$ cat config.mk
export PLATFORM = asap7
export DESIGN_NAME = i2c_cfg_sequencer
export DESIGN_NICKNAME = d
export VERILOG_FILES = /design/src/rtl/cmos_cfg_pkg.sv /design/src/rtl/cfg_delay_timer.sv /design/src/rtl/i2c_cfg_sequencer.sv
export SDC_FILE = /design/constraint.sdc
export NUM_CORES = 1
export LEC_CHECK = 0
export BUFFER_PORTS_ARGS = -buffer_cell BUFx2_ASAP7_75t_R
export CAP_MARGIN = 20
export CORE_MARGIN = 1
export CORE_UTILIZATION = 36
export CORNER = BC
export DETAILED_ROUTE_END_ITERATION = 12
export PLACE_DENSITY = 0.55
export SLEW_MARGIN = 5
export SYNTH_ARGS = -nofsm -noshare
export SYNTH_HDL_FRONTEND = slang
export SYNTH_SLANG_ARGS = --single-unit
$ cat constraint.sdc
# times in ps, capacitances in fF
create_clock -name clk -period 769 [get_ports clk]
set_clock_uncertainty 10 [all_clocks]
set_input_delay 38.45 -clock clk [delete_from_list [all_inputs] [get_ports clk]]
set_output_delay 38.45 -clock clk [all_outputs]
set_load 1 [all_outputs]
$ cat src/rtl/cmos_cfg_pkg.sv
// -----------------------------------------------------------------------------
// cmos_cfg_pkg
// Shared definitions for the sensor configuration sequencer: default widths
// and the sequencer state encoding.
// -----------------------------------------------------------------------------
package cmos_cfg_pkg;

   localparam int DEF_REG_ADDR_W = 16;
   localparam int DEF_REG_DATA_W = 8;
   localparam int DEF_INDEX_W    = 8;

   typedef enum logic [2:0] {
      ST_IDLE   = 3'd0,
      ST_FETCH  = 3'd1,
      ST_WRITE  = 3'd2,
      ST_READ   = 3'd3,
      ST_CHECK  = 3'd4,
      ST_DELAY  = 3'd5,
      ST_FINISH = 3'd6,
      ST_FAIL   = 3'd7
   } state_t;

endpackage

$ cat src/rtl/cfg_delay_timer.sv
// -----------------------------------------------------------------------------
// cfg_delay_timer
// Down-counter used for delay entries of the configuration table.
// Ports:
//   clk        in   system clock
//   rst_n      in   asynchronous active-low reset
//   i_load     in   load i_load_val and start counting
//   i_load_val in   number of cycles to wait (0 = expire right away)
//   o_expire   out  single-cycle pulse on the last cycle of the wait
// -----------------------------------------------------------------------------
module cfg_delay_timer #(
   parameter int CNT_W = 16
) (
   input  logic             clk,
   input  logic             rst_n,
   input  logic             i_load,
   input  logic [CNT_W-1:0] i_load_val,
   output logic             o_expire
);

   logic [CNT_W-1:0] r_cnt;
   logic             r_active;
   logic             r_zero;

   always_ff @(posedge clk or negedge rst_n) begin
      if (!rst_n) begin
         r_active <= 1'b0;
         r_zero   <= 1'b0;
      end else begin
         r_zero <= 1'b0;
         if (i_load) begin
            r_active <= (i_load_val != '0);
            r_zero   <= (i_load_val == '0);
         end else if (r_active && r_cnt == CNT_W'(1)) begin
            r_active <= 1'b0;
         end
      end
   end

   // Count value is pure data; only the active/zero flags need reset.
   always_ff @(posedge clk) begin
      if (i_load)
         r_cnt <= i_load_val;
      else if (r_active)
         r_cnt <= r_cnt - CNT_W'(1);
   end

   // Expire on the last counted cycle so a load of N spends N cycles waiting.
   assign o_expire = r_zero | (r_active && r_cnt == CNT_W'(1));

endmodule

$ cat src/rtl/i2c_cfg_sequencer.sv
// -----------------------------------------------------------------------------
// i2c_cfg_sequencer
// Walks an external {addr, data} table and writes each entry to an image
// sensor through an I2C master, with optional read-back verify, per-entry
// retries and delay entries (addr == DELAY_ADDR, data = delay in units).
// Ports:
//   clk, rst_n            clock, asynchronous active-low reset
//   start                 pulse: begin a run (ignored while busy)
//   lut_index/lut_data    table address out, {addr, data} entry in
//   lut_size              number of valid table entries
//   i2c_req/rw/addr/wdata transaction request to the I2C master
//   i2c_done/nack/rdata   transaction completion from the I2C master
//   busy                  run in progress
//   cfg_done/cfg_err      sticky run outcome, err_index = failing entry
// -----------------------------------------------------------------------------
module i2c_cfg_sequencer
   import cmos_cfg_pkg::*;
#(
   parameter int                    REG_ADDR_W = DEF_REG_ADDR_W,
   parameter int                    REG_DATA_W = DEF_REG_DATA_W,
   parameter int                    INDEX_W    = DEF_INDEX_W,
   parameter bit                    VERIFY_EN  = 1'b0,
   parameter int                    MAX_RETRY  = 3,
   parameter int                    DELAY_UNIT = 50000,
   parameter logic [REG_ADDR_W-1:0] DELAY_ADDR = '1
) (
   input  logic                             clk,
   input  logic                             rst_n,
   input  logic                             start,
   output logic [INDEX_W-1:0]               lut_index,
   input  logic [REG_ADDR_W+REG_DATA_W-1:0] lut_data,
   input  logic [INDEX_W:0]                 lut_size,
   output logic                             i2c_req,
   output logic                             i2c_rw,
   output logic [REG_ADDR_W-1:0]            i2c_addr,
   output logic [REG_DATA_W-1:0]            i2c_wdata,
   input  logic                             i2c_done,
   input  logic                             i2c_nack,
   input  logic [REG_DATA_W-1:0]            i2c_rdata,
   output logic                             busy,
   output logic                             cfg_done,
   output logic                             cfg_err,
   output logic [INDEX_W-1:0]               err_index
);

   localparam int RETRY_W = (MAX_RETRY < 1) ? 1 : $clog2(MAX_RETRY + 1);
   // Wide enough for the largest data value times DELAY_UNIT.
   localparam int DLY_W   = REG_DATA_W + $clog2(DELAY_UNIT + 1);

   state_t                r_state, w_nxt_state;
   logic [INDEX_W-1:0]    r_idx, w_nxt_idx;
   logic [REG_ADDR_W-1:0] r_addr, w_nxt_addr;
   logic [REG_DATA_W-1:0] r_data, w_nxt_data;
   logic [REG_DATA_W-1:0] r_rdata, w_nxt_rdata;
   logic                  r_req, w_nxt_req;
   logic                  r_rw, w_nxt_rw;
   logic [RETRY_W-1:0]    r_retry, w_nxt_retry;
   logic                  r_done, w_nxt_done;
   logic                  r_err, w_nxt_err;
   logic [INDEX_W-1:0]    r_eidx, w_nxt_eidx;
   logic                  w_retry;
   logic                  w_load;
   logic                  w_expire;

   logic [REG_ADDR_W-1:0] w_lut_addr;
   logic [REG_DATA_W-1:0] w_lut_data;
   logic [DLY_W-1:0]      w_delay_val;

   assign w_lut_addr  = lut_data[REG_ADDR_W+REG_DATA_W-1 -: REG_ADDR_W];
   assign w_lut_data  = lut_data[REG_DATA_W-1:0];
   assign w_delay_val = DLY_W'(w_lut_data) * DLY_W'(DELAY_UNIT);

   cfg_delay_timer #(.CNT_W(DLY_W)) u_delay (
      .clk        (clk),
      .rst_n      (rst_n),
      .i_load     (w_load),
      .i_load_val (w_delay_val),
      .o_expire   (w_expire)
   );

   always_ff @(posedge clk or negedge rst_n) begin
      if (!rst_n) begin
         r_state <= ST_IDLE;
         r_idx   <= '0;
         r_addr  <= '0;
         r_data  <= '0;
         r_req   <= 1'b0;
         r_rw    <= 1'b0;
         r_retry <= '0;
         r_done  <= 1'b0;
         r_err   <= 1'b0;
         r_eidx  <= '0;
      end else begin
         r_state <= w_nxt_state;
         r_idx   <= w_nxt_idx;
         r_addr  <= w_nxt_addr;
         r_data  <= w_nxt_data;
         r_req   <= w_nxt_req;
         r_rw    <= w_nxt_rw;
         r_retry <= w_nxt_retry;
         r_done  <= w_nxt_done;
         r_err   <= w_nxt_err;
         r_eidx  <= w_nxt_eidx;
      end
   end

   always_ff @(posedge clk) begin
      r_rdata <= w_nxt_rdata;
   end

   always_comb begin
      w_nxt_state = r_state;
      w_nxt_idx   = r_idx;
      w_nxt_addr  = r_addr;
      w_nxt_data  = r_data;
      w_nxt_rdata = r_rdata;
      w_nxt_req   = r_req;
      w_nxt_rw    = r_rw;
      w_nxt_retry = r_retry;
      w_nxt_done  = r_done;
      w_nxt_err   = r_err;
      w_nxt_eidx  = r_eidx;
      w_retry     = 1'b0;
      w_load      = 1'b0;
      case (r_state)
         ST_IDLE: begin
            if (start) begin
               w_nxt_done  = 1'b0;
               w_nxt_err   = 1'b0;
               w_nxt_idx   = '0;
               w_nxt_state = ST_FETCH;
            end
         end
         ST_FETCH: begin
            w_nxt_retry = '0;
            if ({1'b0, r_idx} == lut_size) begin
               w_nxt_state = ST_FINISH;
            end else begin
               w_nxt_addr = w_lut_addr;
               w_nxt_data = w_lut_data;
               if (w_lut_addr == DELAY_ADDR) begin
                  w_load      = 1'b1;
                  w_nxt_state = ST_DELAY;
               end else begin
                  w_nxt_state = ST_WRITE;
               end
            end
         end
         // The first cycle of WRITE/READ sets up rw with req low, so every
         // attempt (including retries) shows the master a fresh req edge.
         ST_WRITE: begin
            if (!r_req) begin
               w_nxt_req = 1'b1;
               w_nxt_rw  = 1'b0;
            end else if (i2c_done) begin
               w_nxt_req = 1'b0;
               if (i2c_nack) begin
                  w_retry = 1'b1;
               end else if (VERIFY_EN) begin
                  w_nxt_state = ST_READ;
               end else begin
                  w_nxt_idx   = r_idx + INDEX_W'(1);
                  w_nxt_state = ST_FETCH;
               end
            end
         end
         ST_READ: begin
            if (!r_req) begin
               w_nxt_req = 1'b1;
               w_nxt_rw  = 1'b1;
            end else if (i2c_done) begin
               w_nxt_req   = 1'b0;
               w_nxt_rdata = i2c_rdata;
               if (i2c_nack)
                  w_retry = 1'b1;
               else
                  w_nxt_state = ST_CHECK;
            end
         end
         ST_CHECK: begin
            if (r_rdata == r_data) begin
               w_nxt_idx   = r_idx + INDEX_W'(1);
               w_nxt_state = ST_FETCH;
            end else begin
               w_retry = 1'b1;
            end
         end
         ST_DELAY: begin
            if (w_expire) begin
               w_nxt_idx   = r_idx + INDEX_W'(1);
               w_nxt_state = ST_FETCH;
            end
         end
         ST_FINISH: begin
            w_nxt_done  = 1'b1;
            w_nxt_state = ST_IDLE;
         end
         ST_FAIL: begin
            w_nxt_err   = 1'b1;
            w_nxt_state = ST_IDLE;
         end
         default: w_nxt_state = ST_IDLE;
      endcase
      if (w_retry) begin
         if (r_retry < RETRY_W'(MAX_RETRY)) begin
            w_nxt_retry = r_retry + RETRY_W'(1);
            w_nxt_state = ST_WRITE;
         end else begin
            w_nxt_eidx  = r_idx;
            w_nxt_state = ST_FAIL;
         end
      end
   end

   assign lut_index = r_idx;
   assign i2c_req   = r_req;
   assign i2c_rw    = r_rw;
   assign i2c_addr  = r_addr;
   assign i2c_wdata = r_data;
   assign busy      = (r_state != ST_IDLE);
   assign cfg_done  = r_done;
   assign cfg_err   = r_err;
   assign err_index = r_eidx;

endmodule

$ cat asap7_excerpts/config.mk
# From asap7/config.mk (excerpt)
# The design's config.mk overrides what is set with ?=.
export DONT_USE_CELLS          = *x1p*_ASAP7* *xp*_ASAP7*
export DONT_USE_CELLS          += SDF* ICG*
export IO_PLACER_H             ?= M4
export IO_PLACER_V             ?= M5
export MIN_ROUTING_LAYER       ?= M2
export MIN_CLK_ROUTING_LAYER   ?= M4
export MAX_ROUTING_LAYER       ?= M7
$ cat asap7_excerpts/tech.lef
# From asap7/lef/asap7_tech_1x_201209.lef (excerpt)
LAYER M2
  TYPE ROUTING ;
  DIRECTION HORIZONTAL ;
  WIDTH 0.018 ;
  PITCH 0.045 0.036 ;
END M2
LAYER M3
  TYPE ROUTING ;
  DIRECTION VERTICAL ;
  PITCH 0.036 ;
  WIDTH 0.018 ;
END M3
LAYER M4
  TYPE ROUTING ;
  DIRECTION HORIZONTAL ;
  PITCH 0.048 ;
  WIDTH 0.024 ;
END M4
LAYER M5
  TYPE ROUTING ;
  DIRECTION VERTICAL ;
  PITCH 0.048 ;
  WIDTH 0.024 ;
END M5
LAYER M6
  TYPE ROUTING ;
  DIRECTION HORIZONTAL ;
  PITCH 0.064 ;
  WIDTH 0.032 ;
END M6
LAYER M7
  TYPE ROUTING ;
  DIRECTION VERTICAL ;
  PITCH 0.064 ;
  WIDTH 0.032 ;
  TYPE ROUTING ;
  DIRECTION VERTICAL ;
END M7
# From asap7/lef/asap7sc7p5t_28_R_1x_220121a.lef (excerpt)
SITE asap7sc7p5t
  CLASS CORE ;
  SIZE 0.054 BY 0.270 ;
END asap7sc7p5t
$ cat asap7_excerpts/setRC.tcl
# From asap7/setRC.tcl (excerpt)
# Resistance in kohm and capacitance in fF, per um of wire. Final timing uses extracted values instead.
set_layer_rc -layer M2 -resistance 4.62311E-02 -capacitance 1.84542E-01
set_layer_rc -layer M3 -resistance 3.63251E-02 -capacitance 1.53955E-01
set_layer_rc -layer M4 -resistance 2.03083E-02 -capacitance 1.89434E-01
set_layer_rc -layer M5 -resistance 1.93005E-02 -capacitance 1.71593E-01
set_layer_rc -layer M6 -resistance 1.18619E-02 -capacitance 1.76146E-01
set_layer_rc -layer M7 -resistance 1.25311E-02 -capacitance 1.47030E-01
set_wire_rc -signal -resistance 3.23151E-02 -capacitance 1.73323E-01
set_wire_rc -clock -resistance 5.13971E-02 -capacitance 1.44549E-01
$ cat asap7_excerpts/cells.lib
/* Excerpt of the cell library that the flow read, with its values unchanged. It holds, for a
   selection of cell families, the type with the most instances after synthesis of run 1. It also
   covers part of the worst setup path after synthesis of run 1. Delay tables are given for some
   arcs of that path. Of an arc's conditions, only those that set its delay on the path are kept.
   All files have the units and conditions of the first. Everything else is left out. */
/* asap7/lib/NLDM/asap7sc7p5t_AO_RVT_FF_nldm_211120.lib.gz */
library (asap7sc7p5t_AO_RVT_FF_nldm_211120) {
  delay_model : table_lookup;
  capacitive_load_unit (1,ff);
  leakage_power_unit : "1pW";
  time_unit : "1ps";
  voltage_unit : "1V";
  input_threshold_pct_fall : 50;
  input_threshold_pct_rise : 50;
  nom_temperature : 0;
  nom_voltage : 0.77;
  output_threshold_pct_fall : 50;
  output_threshold_pct_rise : 50;
  slew_lower_threshold_pct_fall : 10;
  slew_lower_threshold_pct_rise : 10;
  slew_upper_threshold_pct_fall : 90;
  slew_upper_threshold_pct_rise : 90;
  operating_conditions (PVT_0P77V_0C) {
    process : 1;
    temperature : 0;
    voltage : 0.77;
  }
  lu_table_template (delay_template_7x7_x1) {
    variable_1 : input_net_transition;
    variable_2 : total_output_net_capacitance;
  }
  cell (AO21x1_ASAP7_75t_R) {
    area : 0.08748;
    leakage_power () {
      value : 82.0151;
    }
    pin (Y) {
      direction : output;
      function : "(A1 * A2) + (B)";
      timing () {
        related_pin : "B";
        timing_sense : positive_unate;
        timing_type : combinational;
        when : "(!A1 * A2)";
        cell_rise (delay_template_7x7_x1) {
          index_1 ("5, 10, 20, 40, 80, 160, 320");
          index_2 ("0.72, 1.44, 2.88, 5.76, 11.52, 23.04, 46.08");
          values ( \
            "10.343, 12.4777, 16.3956, 24.0208, 39.1377, 69.298, 129.574", \
            "11.8318, 13.9384, 17.8686, 25.4949, 40.6422, 70.8095, 131.094", \
            "13.9533, 16.1035, 20.0729, 27.7224, 42.8609, 73.0289, 133.312", \
            "16.7949, 18.9545, 22.9151, 30.5959, 45.7958, 75.9679, 136.258", \
            "20.3276, 22.5761, 26.5879, 34.2678, 49.4493, 79.7124, 140.036", \
            "24.4726, 26.9243, 31.0385, 38.7229, 53.9251, 84.197, 144.622", \
            "28.6874, 31.5124, 35.9731, 43.7917, 58.9716, 89.3005, 149.705" \
          );
        }
      }
    }
    pin (A1) {
      direction : input;
      capacitance : 0.620008;
      rise_capacitance : 0.620008;
      fall_capacitance : 0.611597;
    }
    pin (A2) {
      direction : input;
      capacitance : 0.634173;
      rise_capacitance : 0.634173;
      fall_capacitance : 0.634001;
    }
    pin (B) {
      direction : input;
      capacitance : 0.634463;
      rise_capacitance : 0.626818;
      fall_capacitance : 0.634463;
    }
  }
}
/* asap7/lib/NLDM/asap7sc7p5t_INVBUF_RVT_FF_nldm_220122.lib.gz */
library (asap7sc7p5t_INVBUF_RVT_FF_nldm_211120) {
  cell (INVx1_ASAP7_75t_R) {
    area : 0.04374;
    leakage_power () {
      value : 32.6162;
    }
    pin (Y) {
      direction : output;
      function : "!A";
    }
    pin (A) {
      direction : input;
      capacitance : 0.683716;
      rise_capacitance : 0.683678;
      fall_capacitance : 0.683716;
    }
  }
}
/* asap7/lib/NLDM/asap7sc7p5t_SIMPLE_RVT_FF_nldm_211120.lib.gz */
library (asap7sc7p5t_SIMPLE_RVT_FF_nldm_250407) {
  lu_table_template (delay_template_7x7) {
    variable_1 : input_net_transition;
    variable_2 : total_output_net_capacitance;
  }
  cell (FAx1_ASAP7_75t_R) {
    area : 0.20412;
    pin (CON) {
      direction : output;
      function : "(!A * !B) + (!A * !CI) + (!B * !CI)";
      timing () {
        related_pin : "CI";
        timing_sense : negative_unate;
        timing_type : combinational;
        when : "(A * !B)";
        cell_fall (delay_template_7x7) {
          index_1 ("5, 10, 20, 40, 80, 160, 320");
          index_2 ("0.72, 1.44, 2.88, 5.76, 11.52, 23.04, 46.08");
          values ( \
            "10.9892, 14.0294, 19.9788, 31.7355, 55.1373, 101.879, 195.346", \
            "12.4386, 15.5025, 21.48, 33.2613, 56.6808, 103.44, 196.913", \
            "15.3452, 18.5059, 24.4997, 36.3204, 59.7828, 106.553, 200.036", \
            "19.2568, 23.4233, 30.4684, 42.4802, 65.9482, 112.765, 206.252", \
            "24.2047, 29.6151, 38.8998, 53.9053, 78.3794, 125.249, 218.742", \
            "30.1801, 37.2975, 49.3791, 69.267, 100.411, 150.234, 243.798", \
            "37.2115, 46.3424, 62.2412, 88.3059, 129.615, 193.806, 293.949" \
          );
        }
      }
    }
    pin (SN) {
      direction : output;
      function : "(A * B * !CI) + (A * !B * CI) + (!A * B * CI) + (!A * !B * !CI)";
    }
    pin (A) {
      direction : input;
      capacitance : 2.04328;
      rise_capacitance : 2.04328;
      fall_capacitance : 2.0414;
    }
    pin (B) {
      direction : input;
      capacitance : 2.24198;
      rise_capacitance : 2.23871;
      fall_capacitance : 2.24198;
    }
    pin (CI) {
      direction : input;
      capacitance : 1.65129;
      rise_capacitance : 1.64904;
      fall_capacitance : 1.65129;
    }
  }
  cell (XNOR2x2_ASAP7_75t_R) {
    area : 0.16038;
    cell_leakage_power : 154.365;
    leakage_power () {
      value : 154.365;
    }
    pin (Y) {
      direction : output;
      function : "(A * B) + (!A * !B)";
    }
    pin (A) {
      direction : input;
      capacitance : 1.08224;
      rise_capacitance : 1.07583;
      fall_capacitance : 1.08224;
    }
    pin (B) {
      direction : input;
      capacitance : 1.01434;
      rise_capacitance : 1.01434;
      fall_capacitance : 0.918217;
    }
  }
}
# == Yosys cells after proc, flatten, opt, wreduce, memory -nomap -nowiden ==
# Index checks and enable logic that the tools add are counted.
# op_classes
add_sub_neg,3
n_mul,1
order_cmp,1
n_eq_ne,28
n_mux,45
bitwise_logic,3
reduce_logical,21
# ops
op,n
24-bit two-way mux,2
8-bit two-way mux,6
3-bit two-way mux,13
8-bit case mux with 4 select lines,1
24-bit by 1-bit equality test with 1-bit output (second input constant),1
24-bit logical NOT,1
3-bit inequality test (second input constant),8
24-bit nonzero test,1
24-bit by 1-bit subtractor with 24-bit output (second input constant),1
3-bit case mux with 7 select lines,1
8-bit by 12-bit multiplier with 20-bit output (second input constant),1
16-bit equality test (second input constant),1
1-bit two-way mux,15
2-bit inequality test (second input constant),7
3-bit equality test (second input constant),4
2-bit nonzero test,5
8-bit by 9-bit equality test with 1-bit output,1
9-bit AND reduction,1
8-bit by 1-bit adder with 8-bit output (second input constant),1
8-bit equality test,1
1-bit case mux with 2 select lines,4
2-bit AND reduction,4
7-bit AND reduction,1
3-bit by 2-bit equality test with 1-bit output (second input constant),2
14 further kinds,19
# word_totals
register_bits,83
elab_cells,117

# == Logic depth before layout (Yosys ltp) ==
# Gate-level depths: netlist of run 1.
# logic_depth
ltp_word,6
ltp_mapped,16
ltp_nobuf,14

# == Hierarchy ==
# A second synthesis of run 1 with hierarchy kept.
# hier_totals
cells_unflattened,737
area_unflattened_um2,96.170
# by_module_without_submodules
mod,instances,cells_each,area_each_um2,seq_area_each_um2
i2c_cfg_sequencer,1,554,71.267,20.908
cfg_delay_timer,1,183,24.903,7.757

# == Least setup slack after synthesis of run 1 ==
# Ideal clock, no wire load.
# synth_path
path_kind,input port to flip-flop
startpoint,input lut_data[4]
endpoint,register u_delay.r_cnt[17]
t_arrival_ps,438.9
required_ps,743.8
path_slack_ps,304.9
path_stages,15
cell_sequence,BUFx2 > INVx2 > FAx1 > INVx1 > FAx1 > FAx1 > FAx1 > NAND2x1 > AND2x2 > OAI22x1 > AO21x1 > AND5x1 > NOR2x1 > XNOR2x1 > AO21x1
# synth_via
elab_chain_cells,2
# synth_lines
item,line_no,source
from (decl),i2c_cfg_sequencer.sv:31,"input logic [REG_ADDR_W+REG_DATA_W-1:0] lut_data,"
8-bit by 12-bit multiplier with 20-bit output,i2c_cfg_sequencer.sv:71,assign w_delay_val = DLY_W'(w_lut_data) * DLY_W'(DELAY_UNIT);
24-bit two-way mux,cfg_delay_timer.sv:42,if (i_load)
to (signal assigned),cfg_delay_timer.sv:43,r_cnt <= i_load_val;
to (signal assigned),cfg_delay_timer.sv:45,r_cnt <= r_cnt - CNT_W'(1);
to (decl),cfg_delay_timer.sv:21,logic [CNT_W-1:0] r_cnt;
# No other way between the ends.
# A chain may end at the register's enable or synchronous reset.

# == Final worst setup path of run 1 ==
# layout_path
startpoint,input lut_data[6]
endpoint,register u_delay.r_cnt[17]
# Same word-level chain as after synthesis.

# == Use of the excerpt's cells after synthesis of run 1 ==
# synth_cells_by_type
cell,n,total_area_um2
AO21x1,78,6.823
INVx1,75,3.280
XNOR2x2,60,9.623
FAx1,12,2.449
types not in the excerpt (44),485,71.078
all cells,710,93.254

# == Worst setup path after synthesis of run 1, arc by arc ==
# Ideal clock, no wire load.
# synth_path_start
path_kind,input port to flip-flop
port_arrival_ps,38.4
# synth_arcs
cell,pins,edge_in_out,in_slew_ps,output_load_fF,cell_delay_ps
BUFx2,A->Y,rise->rise,0.0,6.88,19.2
INVx2,A->Y,rise->fall,23.2,7.17,16.6
FAx1,B->CON,fall->rise,21.9,4.13,37.8
FAx1,CON->SN,rise->fall,62.6,0.68,15.5
INVx1,A->Y,fall->rise,22.3,1.65,12.7
FAx1,CI->CON,rise->fall,15.6,3.59,26.1
FAx1,CON->SN,fall->rise,43.4,2.24,25.7
FAx1,B->SN,rise->fall,50.6,4.18,83.0
FAx1,CI->CON,fall->rise,65.1,2.65,41.1
NAND2x1,A->Y,rise->fall,56.5,1.91,13.7
AND2x2,B->Y,fall->fall,20.8,1.10,18.5
OAI22x1,B1->Y,fall->rise,6.6,0.63,9.2
AO21x1,B->Y,rise->rise,15.0,1.64,15.6
AND5x1,E->Y,rise->rise,13.2,1.10,31.4
NOR2x1,B->Y,rise->fall,14.7,1.70,10.9
XNOR2x1,B->Y,fall->rise,15.5,0.63,9.4
AO21x1,A2->Y,rise->rise,13.8,0.62,14.3
# synth_path_end
t_arrival_ps,438.9
required_ps,743.8
path_slack_ps,304.9

==> results of run 1 <==
## tightest hold or removal path, stage by stage
cell	delay (ps)
BUFx2	10
BUFx2	13
OA21x2	16
## where the power goes
| group | total [mW] | switching, mW | internal [mW] |
|---|---|---|---|
| logic | 0.169 | 0.0873 | 0.0820 |
| clock network | 0.104 | 0.0679 | 0.0357 |
| registers | 0.119 | 0 | 0.119 |
| total | 0.392 | 0.155 | 0.237 |
## through the flow
step           utilization, %  area (um^2)  cells  hold slack [ps]
6_report                 41.6          106    979             3.63
5_1_grt                  41.6          106    979            0.734
4_1_cts                  41.4          106    970           0.0375
3_5_place_dp             40.0          102    930             33.7
3_3_place_gp             40.0          102    930             32.7
2_1_floorplan               -         95.4    760             11.5
## cells in the mapped netlist (all sizes together) (8+ instances only)
cell / count
XNOR2: 66
OR4: 8
INV: 80
AO21: 79
XOR2: 19
AND3: 45
BUF: 38
NOR2: 21
DFFHQN: 32
OR3: 17
AND4: 19
OA21: 51
NAND2: 33
AOI21: 16
OR2: 8
DFFASRHQN: 51
MAJ: 8
FA: 12
AND2: 45
## worst paths after layout
check / startpoint / endpoint / slack (ps) / cells after the start
min: lut_data[21] / i2c_addr[13]$_DFFE_PN0P_ / 4 / 3
max in group asynchronous: rst_n / i2c_wdata[6]$_DFFE_PN0P_ / 701 / 1
max: lut_data[6] / u_delay.r_cnt[17]$_DFFE_PP_ / 290 / 15
min in group asynchronous: rst_n / i2c_addr[9]$_DFFE_PN0P_ / 9 / 1
max reg2reg: lut_index[3]$_DFFE_PN0P_ / u_delay.r_cnt[18]$_DFFE_PP_ / 305 / 9
min reg2reg: r_retry[1]$_DFF_PN0_ / r_retry[1]$_DFF_PN0_ / 34 / 1
## cell usage in the layout (no fill, tap or decap), types with 3 or more instances in the layout
cell type | synthesis | layout
BUFx2 | 26 | 123
AO21x1 | 78 | 78
INVx1 | 75 | 75
XNOR2x2 | 60 | 60
OA21x2 | 51 | 51
DFFASRHQNx1 | 51 | 51
TIEHIx1 | 1 | 51
AND3x1 | 45 | 45
AND2x2 | 44 | 44
NAND2x1 | 32 | 32
DFFHQNx1 | 32 | 32
NOR2x1 | 21 | 21
XOR2x2 | 17 | 17
AND4x1 | 16 | 16
AOI21x1 | 16 | 16
OR3x1 | 16 | 16
FAx1 | 12 | 12
BUFx4 | 0 | 9
MAJx2 | 8 | 8
OR2x2 | 8 | 8
OR4x1 | 7 | 7
OA211x2 | 7 | 7
AND5x1 | 7 | 7
OAI21x1 | 7 | 7
OAI22x1 | 6 | 6
AO32x1 | 6 | 6
XNOR2x1 | 6 | 6
INVx2 | 5 | 5
OR5x1 | 4 | 4
AOI211x1 | 4 | 4
NOR3x1 | 4 | 4
OA22x2 | 4 | 4
AND4x2 | 3 | 3
NAND3x1 | 3 | 3
AO31x2 | 3 | 3
INVx5 | 0 | 3
## area by class of cell
type | count | share of cell area [%]
flip-flops and latches | 83 | 26.9
well taps | 118 | 3.23
inverters | 80 | 3.36
tie cells | 51 | 2.10
clock inverters | 7 | 0.877
repair buffers | 123 | 8.43
multi-input cells | 508 | 54.2
clock buffers | 9 | 0.863
## cells by family (layout without fill, tap and decap cells)
group	after synthesis	count (layout)
AOI/OAI and AO/OA	188	188
xor gates and xnor gates	85	85
adders and majority gates	20	20
buffers and inverters	118	219
DFF	83	83
other	1	51
and+or+nand+nor	215	215
## metal layers
layer | wire length [um] | share of wire [%] | global-route usage (%) | vias to the layer above
M1 | - | - | - | 2615
M2 | 860 | 44 | 18.1 | 3767
M3 | 929 | 47 | 14.1 | 284
M4 | 136 | 6.9 | 2.00 | 51
M5 | 41 | 2.1 | 1.41 | 0
M6 | 0 | 0 | 0 | 0
M7 | 0 | 0 | 0 | -
## what timing repair did
| action | in CTS | in global routing |
|---|---|---|
| resized for setup | 0 | 0 |
| setup endpoints to repair | 0 | 0 |
| endpoints found under the hold margin | 24 | 9 |
| setup buffers | 0 | 0 |
| hold buffers | 24 | 9 |
## sequential cells by signal, summed over array words and instances, names as in the netlist
name,cells
r_state,3
u_delay.r_active,1
cfg_err,1
err_index,8
i2c_req,1
i2c_addr,16
i2c_wdata,8
r_rdata,8
r_retry,2
lut_index,8
i2c_rw,1
u_delay.r_zero,1
cfg_done,1
u_delay.r_cnt,24
==> impl_metrics.toml, run 1 <==
[critical_path]
start_kind = "input port"
end_kind = "flop"
crit_top_cell = "FAx1"
timing.critical_path.buf_inv = 3
crit_fanout = 16
required_ps = 800
cp_top_family = "adder cells"
cp.arrival_ps = 510
crit_slowest_cell = "FAx1"
crit_type = "input port to flop"
critPathMaxStageDelay_ps = 107
cp_cell_sequence = "BUFx2 -> INVx2 -> FAx1 -> INVx1 -> FAx1 -> FAx1 -> FAx1 -> NAND2x1 -> AND2x2 -> OAI22x1 -> AO21x1 -> AND5x1 -> NOR2x1 -> XNOR2x1 -> AO21x1"

[floorplan]
die_w_um = 18.1
die_h_um = 18.1
rows = 59
die-area_um2 = 327
start_util_pct = 36.5
core_area_um2 = 255
ios = 91

[yosys]
async_flop_share_pct = 61.4
synthCells = 710
synth-simple-area-share_pct = 21.9
syn_area_um2 = 93.3
ys_seq_area_share_pct = 30.7
synth-xor-area-share_pct = 14.7
ys_top_cells_by_area = "DFFASRHQNx1 21%, XNOR2x2 10%, DFFHQNx1 10%"
synth-adder-area-share_pct = 3.75
dominantRegCellSynth = "DFFASRHQNx1"
synth-seq-cells = 83
syn_avg_cell_area_um2 = 0.131
synth-compound-area-share_pct = 21.4
synth_comb_area_leader = "simple AND/OR/NAND/NOR gates"
yosysUniqueCellTypes = 48
yosysTopAreaCell = "DFFASRHQNx1"
ys_warn_count = 1
yosysTopAreaCellShare_pct = 20.7

[timing]
worst_slew_pin_slew_ps = 183
finalMaxSlewViolations = 0
max_slew_margin_pct = 42.8
setup_slack_ps = 290
finalSetupViolCount = 0
period_needed_ps = 479
setup_tns_ps = 0
rsz0062_at_grt = "no"
hold_viol = 0
period_share_pct = 62.3
max_freq_mhz = 2090

[cells_and_area]
fillers = 1365
drive_above_1_share_pct = 41.3
register_area_um2 = 28.7
nets = 914
insertedDiodeCount = 0
multi_input_area_um2 = 57.6
area_delta_synth_final_pct = 14.1

[pwr]
p_leak_nw = 69.7
p_per_area_mw_per_mm2 = 3690
max-vdd-ir-drop_mv = 1.07
finalPower_mw = 0.392

[placement]
gp_congestion = 0.536
pre_cts_ws_ps = 231
hpwl_um = 1490
numPortBuffers = 90

[clocking]
cts_buffers = 9
clock_path_buffers = 2
clk_pin_slew_worst_paths_ps = 22
insertion_delay_ps = 51
cts_root_buf = "BUFx4"
cts.sinks = 83
cts_tree = "built"
htreeDepth = 3

[global_route]
grt_pass1_vias = 6081
grt_max_degree = 52
overflow = 0
grt_first_pass_wirelength_um = 3110
track_usage_pct = 7.29

[routing]
drt-initial-drc-count = 98
post-route-drc-count = 0
totalWireLength_um = 1970
first_pass_iters = 3
wl_per_cell_um = 2.01
vias = 6717
ant_nets = 0
viasPerCell = 6.86

[hold_path]
worstHoldPathType = "input port to flop"

[run]
maxCapViolCount = 0

[status]
status = "complete, no violations"
Note: power is estimated with default switching activity, not from simulation.
==> inputs of run 2 (changes only) <==
--- a/config.mk
+++ b/config.mk
@@ -5,13 +5,14 @@
 export SDC_FILE = /design/constraint.sdc
 export NUM_CORES = 1
 export LEC_CHECK = 0
+export ABC_AREA = 1
 export BUFFER_PORTS_ARGS = -buffer_cell BUFx2_ASAP7_75t_R
 export CAP_MARGIN = 20
 export CORE_MARGIN = 1
 export CORE_UTILIZATION = 36
 export CORNER = BC
 export DETAILED_ROUTE_END_ITERATION = 12
-export PLACE_DENSITY = 0.55
+export PLACE_DENSITY = 0.57
 export SLEW_MARGIN = 5
 export SYNTH_ARGS = -nofsm -noshare
 export SYNTH_HDL_FRONTEND = slang
==> constraint.sdc (replaced) <==
# times in ps, capacitances in fF
create_clock -name clk -period 440 [get_ports clk]
set_clock_uncertainty 10 [all_clocks]
set_input_delay 22 -clock clk [delete_from_list [all_inputs] [get_ports clk]]
set_output_delay 22 -clock clk [all_outputs]
set_load 1 [all_outputs]
==> run 2 against run 1 <==
Core utilization is 2.4 points higher. Flip-flop and latch count stayed put. Power grew to 3.7 times the previous value. First-iteration DRC count is 35% higher. Clock-buffer cell count is 1 higher. Sequential share of layout area is 1.7 points lower. Non-clock buffer count is 54 higher. Via count is 6.6% higher. Register-to-register slack worse by 190 ps. Clock power is 87% higher. Die area is 1.6% higher. Wire length hardly changed.
==> impl_metrics.toml, run 2 <==
[critical_path]
start_kind = "input port"
reg2regPathDepth = 10
crit_top_cell = "FAx1"
cp_top_family = "adder cells"
crit_fanout = 11
rr_startpoint = "lut_index[4]$_DFFE_PN0P_"
end_kind = "flop"
cp.arrival_ps = 374
crit_type = "input port to flop"
critPathMaxStageDelay_ps = 64
crit_slowest_cell = "FAx1"
ff2ff_setup_slack_ps = 119
required_ps = 469
cp_cell_sequence = "BUFx2 -> BUFx2 -> INVx1 -> FAx1 -> INVx1 -> FAx1 -> FAx1 -> FAx1 -> INVx1 -> NOR2x1 -> AO21x1 -> NAND2x1 -> NOR2x1 -> OA21x2 -> NOR3x1 -> OAI21x1"
timing.rr.end = "u_delay.r_cnt[11]$_DFFE_PP_"
timing.critical_path.buf_inv = 5

[yosys]
synthCells = 784
yosysTopAreaCell = "DFFASRHQNx1"
synth-seq-cells = 83
ys_top_cells_by_count = "141 x INVx1, 99 x NOR2x1, 74 x AO21x1"
syn_area_um2 = 95.0
ys_seq_area_share_pct = 30.2
async_flop_share_pct = 61.4
yosysTopAreaCellShare_pct = 20.4
ys_top_cells_by_area = "DFFASRHQNx1 20%, DFFHQNx1 9.8%, NOR2x1 9.1%"
ys_warn_count = 1
synth.most_common_cell = "INVx1"
yosysUniqueCellTypes = 42
dominantRegCellSynth = "DFFASRHQNx1"
syn_avg_cell_area_um2 = 0.121

[global_route]
grt_max_degree = 52
track_usage_pct = 7.32
grt_pass1_vias = 6747
overflow = 0
grt_first_pass_wirelength_um = 3270

[clocking]
clk_pin_slew_worst_paths_ps = 24
insertion_delay_ps = 51
cts_root_buf = "BUFx4"
cts.sinks = 83
clock_path_buffers = 2
cts_tree = "built"
postCtsSetupBuffers = 0
htreeDepth = 3
cts_buffers = 9

[cells_and_area]
layout_commonest_cell = "BUFx2"
layout_common_cells = "173 x BUFx2, 141 x INVx1, 99 x NOR2x1"
layout.cells.non_filler = 1123
utilization_pct = 44.0
fillers = 1409
multi_input_area_um2 = 57.8
drive_above_1_share_pct = 31.2
area_delta_synth_final_pct = 19.7
insertedDiodeCount = 0
regMostFlops = "u_delay.r_cnt"
design_area_um2 = 114
register_area_um2 = 28.7
nets = 1058
largest_reg_flops = 24

[placement]
gp_congestion = 0.545
postPlaceCellArea_um2 = 106
hpwl_um = 1560
pre_cts_ws_ps = 51.8
placed_cells = 1024
numPortBuffers = 90

[timing]
period_needed_ps = 345
max_slew_margin_pct = 44.0
hold_slack_ps = 2.59
finalSetupViolCount = 0
rsz0062_at_grt = "no"
finalMaxSlewViolations = 0
period_share_pct = 78.4
max_freq_mhz = 2900
setup_tns_ps = 0
hold_viol = 0
worst_slew_pin_slew_ps = 179
setup_slack_ps = 95.3

[hold_path]
worstHoldPathType = "input port to flop"
min_from = "lut_data[6]"
min_to = "i2c_wdata[6]$_DFFE_PN0P_"
hold_depth = 3

[pwr]
p_switching_mw = 0.590
p_per_area_mw_per_mm2 = 12800
max-vdd-ir-drop_mv = 4.63
p_leak_nw = 65.4
swShare_pct = 40.7
finalPower_mw = 1.45
seq_power_share_pct = 31.3
clockPowerShare_pct = 13.4
power_frac_comb_pct = 55.4
p_int_mw = 0.861

[routing]
m3WireLength_um = 963
viasPerCell = 6.37
wl_m2_um = 852
first_pass_iters = 4
route.m4.wl_um = 93
ant_nets = 0
wl_per_cell_um = 1.75
totalWireLength_um = 1970
post-route-drc-count = 0
drt-initial-drc-count = 132
vias = 7158
top_layer = "M5"

[run]
maxCapViolCount = 0

[floorplan]
rows = 59
ios = 91
die_w_um = 18.2
start_util_pct = 36.8
die_h_um = 18.2
die-area_um2 = 333
core_area_um2 = 258

[status]
status = "complete, no violations"
## run 2: changes by cell type in the layout (fill, tap and decap cells not counted), sizes merged, moves of 49 or more
cell   change
INV       +66
NOR2      +79
OAI21     +49
BUF       +55
XNOR2     -57
## run 2: tightest hold or removal path: stages
cell and delay (ps):
BUFx2 11, BUFx2 24, AO21x1 21
## run 2: area by class of cell
type	instances	share of cell area, %
well taps	118	3.03
repair buffers	177	11.4
inverters	147	5.79
flip-flops and latches	83	25.2
multi-input cells	531	50.8
clock inverters	6	0.744
tie cells	51	1.96
clock buffers	10	1.01
## run 2: cells by family after synthesis
group                      synth area share [%]
other                                    0.0461
xor gates and xnor gates                   8.78
buffers and inverters                      8.91
and+or+nand+nor                            25.1
AOI/OAI and AO/OA                          24.3
adders and majority gates                  2.72
DFF                                        30.2
## run 2: how the worst max path moves through the flow
stage                      from                          end  slack [ps]  depth (start not counted)
finish              lut_data[4]  u_delay.r_cnt[17]$_DFFE_PP_          95                         16
global route        lut_data[4]  u_delay.r_cnt[17]$_DFFE_PP_          78                         16
global placement    lut_data[4]  u_delay.r_cnt[17]$_DFFE_PP_          57                         15
floorplan           lut_data[2]  u_delay.r_cnt[17]$_DFFE_PP_          72                         15
CTS                 lut_data[4]  u_delay.r_cnt[17]$_DFFE_PP_          96                         16
detailed placement  lut_data[4]  u_delay.r_cnt[17]$_DFFE_PP_          52                         15
## run 2: repair_timing
| action | 4_1_cts | 5_1_grt |
|---|---|---|
| endpoints found under the hold margin | 51 | 0 |
| resized for setup | 0 | 0 |
| hold buffers | 83 | 0 |
## run 2: power by group through the flow
| stage | registers (mW) | clock network [mW] | logic (mW) |
|---|---|---|---|
| 4_1_cts | 0.454 | 0.196 | 0.805 |
| 2_1_floorplan | 0.451 | 0 | 0.619 |
| 3_5_place_dp | 0.462 | 0 | 0.734 |
| 5_1_grt | 0.459 | 0.205 | 0.845 |
| 3_3_place_gp | 0.462 | 0 | 0.732 |
| 6_report | 0.453 | 0.194 | 0.803 |
## run 2: per-layer routing
metal	up-vias	track usage [%]
M4	63	1.38
M7	-	0
M6	0	0
M5	0	1.89
M1	2893	-
M3	258	14.7
M2	3944	17.7
==> inputs of run 3 (changes only) <==
--- a/config.mk
+++ b/config.mk
@@ -12,7 +12,7 @@
 export CORE_UTILIZATION = 36
 export CORNER = BC
 export DETAILED_ROUTE_END_ITERATION = 12
-export PLACE_DENSITY = 0.57
+export PLACE_DENSITY = 0.55
 export SLEW_MARGIN = 5
 export SYNTH_ARGS = -nofsm -noshare
 export SYNTH_HDL_FRONTEND = slang
==> constraint.sdc (replaced) <==
# times in ps, capacitances in fF
create_clock -name clk -period 360 [get_ports clk]
set_clock_uncertainty 10 [all_clocks]
set_input_delay 18 -clock clk [delete_from_list [all_inputs] [get_ports clk]]
set_output_delay 18 -clock clk [all_outputs]
set_load 1 [all_outputs]
==> run 3 against run 2 <==
The flow now finishes with violations (hold timing). First-iteration DRC count shrank 11%. Worst hold slack lost 5.7 ps. Core utilization increased by 0.73 points. Clock-buffer cell count up 2. Critical path type is now flop to flop. Largest cell class unchanged. Non-clock buffer count grew 24.
==> impl_metrics.toml, run 3 (synthesized netlist as in run 2, its figures left out) <==
[status]
status = "finished with violations"
violations = "hold timing"

[hold_path]
worstHoldPathType = "input port to asynchronous set/reset pin"

[pwr]
swShare_pct = 39.6
max-vdd-ir-drop_mv = 5.41
p_switching_mw = 0.708
p_leak_nw = 67.0
seq_power_share_pct = 31.1
p_int_mw = 1.08
p_per_area_mw_per_mm2 = 15500
power_frac_comb_pct = 55.8
clockPowerShare_pct = 13.2

[cells_and_area]
register_area_um2 = 28.7
drive_above_1_share_pct = 32.8
regMostFlops = "u_delay.r_cnt"
layout_common_cells = "179 x BUFx2, 141 x INVx1, 99 x NOR2x1"
largest_reg_flops = 24
multi_input_area_um2 = 57.8
layout_commonest_cell = "BUFx2"
fillers = 1410
design_area_um2 = 116
layout.cells.non_filler = 1147
area_delta_synth_final_pct = 21.7
insertedDiodeCount = 0
nets = 1082

[critical_path]
critPathMaxStageDelay_ps = 59
timing.critical_path.buf_inv = 2
end_kind = "flop"
required_ps = 390
crit_type = "flop to flop"
crit_top_cell = "NOR2x1"
cp_top_family = "simple AND/OR/NAND/NOR gates"
start_kind = "flop"
cp.arrival_ps = 350
crit_slowest_cell = "DFFASRHQNx1"
cp_cell_sequence = "XOR2x2 -> AND4x1 -> AND3x1 -> NOR2x1 -> INVx1 -> NOR2x1 -> NOR2x1 -> INVx1 -> AOI21x1 -> AO221x1"
crit_fanout = 12

[timing]
max_slew_margin_pct = 43.7
hold_viol = 2
finalMaxSlewViolations = 0
period_share_pct = 88.9
setup_tns_ps = 0
hold_slack_ps = -3.07
rsz0062_at_grt = "no"
finalSetupViolCount = 0
max_freq_mhz = 3130
period_needed_ps = 320
worst_slew_pin_slew_ps = 180

[routing]
first_pass_iters = 3
ant_nets = 0
wl_per_cell_um = 1.74
totalWireLength_um = 1990
post-route-drc-count = 0
drt-initial-drc-count = 117
viasPerCell = 6.24
vias = 7158

[floorplan]
die_w_um = 18.2
die_h_um = 18.2
start_util_pct = 36.8
ios = 91
die-area_um2 = 333
rows = 59
core_area_um2 = 258

[global_route]
grt_max_degree = 52
overflow = 0
grt_pass1_vias = 6727
track_usage_pct = 7.38
grt_first_pass_wirelength_um = 3280

[placement]
placed_cells = 1042
gp_congestion = 0.560
postPlaceCellArea_um2 = 107
hpwl_um = 1580
numPortBuffers = 90

[clocking]
post_cts_resized = 0
cts.sinks = 83
postCtsHoldBufs = 89
cts_buffers = 9
postCtsSetupBuffers = 0
insertion_delay_ps = 50
cts_root_buf = "BUFx4"
clock_path_buffers = 2
cts_tree = "built"
clk_pin_slew_worst_paths_ps = 20
htreeDepth = 3

[run]
maxCapViolCount = 0
-- run 3: cell count changes in the layout (fill, tap and decap cells not counted), sizes merged --
cell	delta
CKINVDC	-1
BUF	+26
INV	-1
-- run 3: cell type report --
| class | count | share of cell area, % |
|---|---|---|
| Multi-Input combinational cell | 531 | 50.0 |
| Sequential cell | 83 | 24.8 |
| Timing Repair Buffer | 201 | 13.0 |
| Inverter | 147 | 5.69 |
| Tap cell | 118 | 2.98 |
| Tie cell | 51 | 1.93 |
| Clock buffer | 12 | 1.25 |
| Clock inverter | 4 | 0.315 |
-- run 3: final timing paths --
kind,start,end,slack [ps],cells after the start
max,lut_index[4]$_DFFE_PN0P_,u_delay.r_cnt[11]$_DFFE_PP_,40,10
min,rst_n,err_index[1]$_DFFE_PN0P_,-3,2
max reg2reg,lut_index[4]$_DFFE_PN0P_,u_delay.r_cnt[11]$_DFFE_PP_,40,10
min reg2reg,cfg_err$_DFFE_PN0P_,cfg_err$_DFFE_PN0P_,38,2
max in group asynchronous,rst_n,i2c_wdata[4]$_DFFE_PN0P_,301,2
min in group clk,i2c_nack,r_retry[0]$_DFF_PN0_,4,5
-- run 3: power by group through the flow --
stage               Clock, mW  Combinational (mW)  Sequential (mW)
detailed placement          0               0.909            0.567
floorplan                   0               0.756            0.551
global placement            0               0.908            0.567
finish                  0.235               0.996            0.555
global route            0.250                1.05            0.562
CTS                     0.240                1.00            0.556
-- run 3: metrics by stage --
stage	utilization, %	power (mW)	setup WS [ps]
3_5_place_dp	41.6	1.48	-3.73
3_3_place_gp	41.6	1.47	-1.85
4_1_cts	44.8	1.80	40.6
6_report	44.8	1.79	40.1
2_1_floorplan	-	1.31	1.72
5_1_grt	44.8	1.86	25.1
-- run 3: layer usage --
layer | wire [um] | vias to the layer above | track usage [%]
M7 | 0 | - | 0
M6 | 0 | 0 | 0
M5 | 60 | 0 | 1.87
M4 | 131 | 68 | 1.89
M3 | 967 | 276 | 14.6
M2 | 832 | 3872 | 17.6
M1 | - | 2942 | -
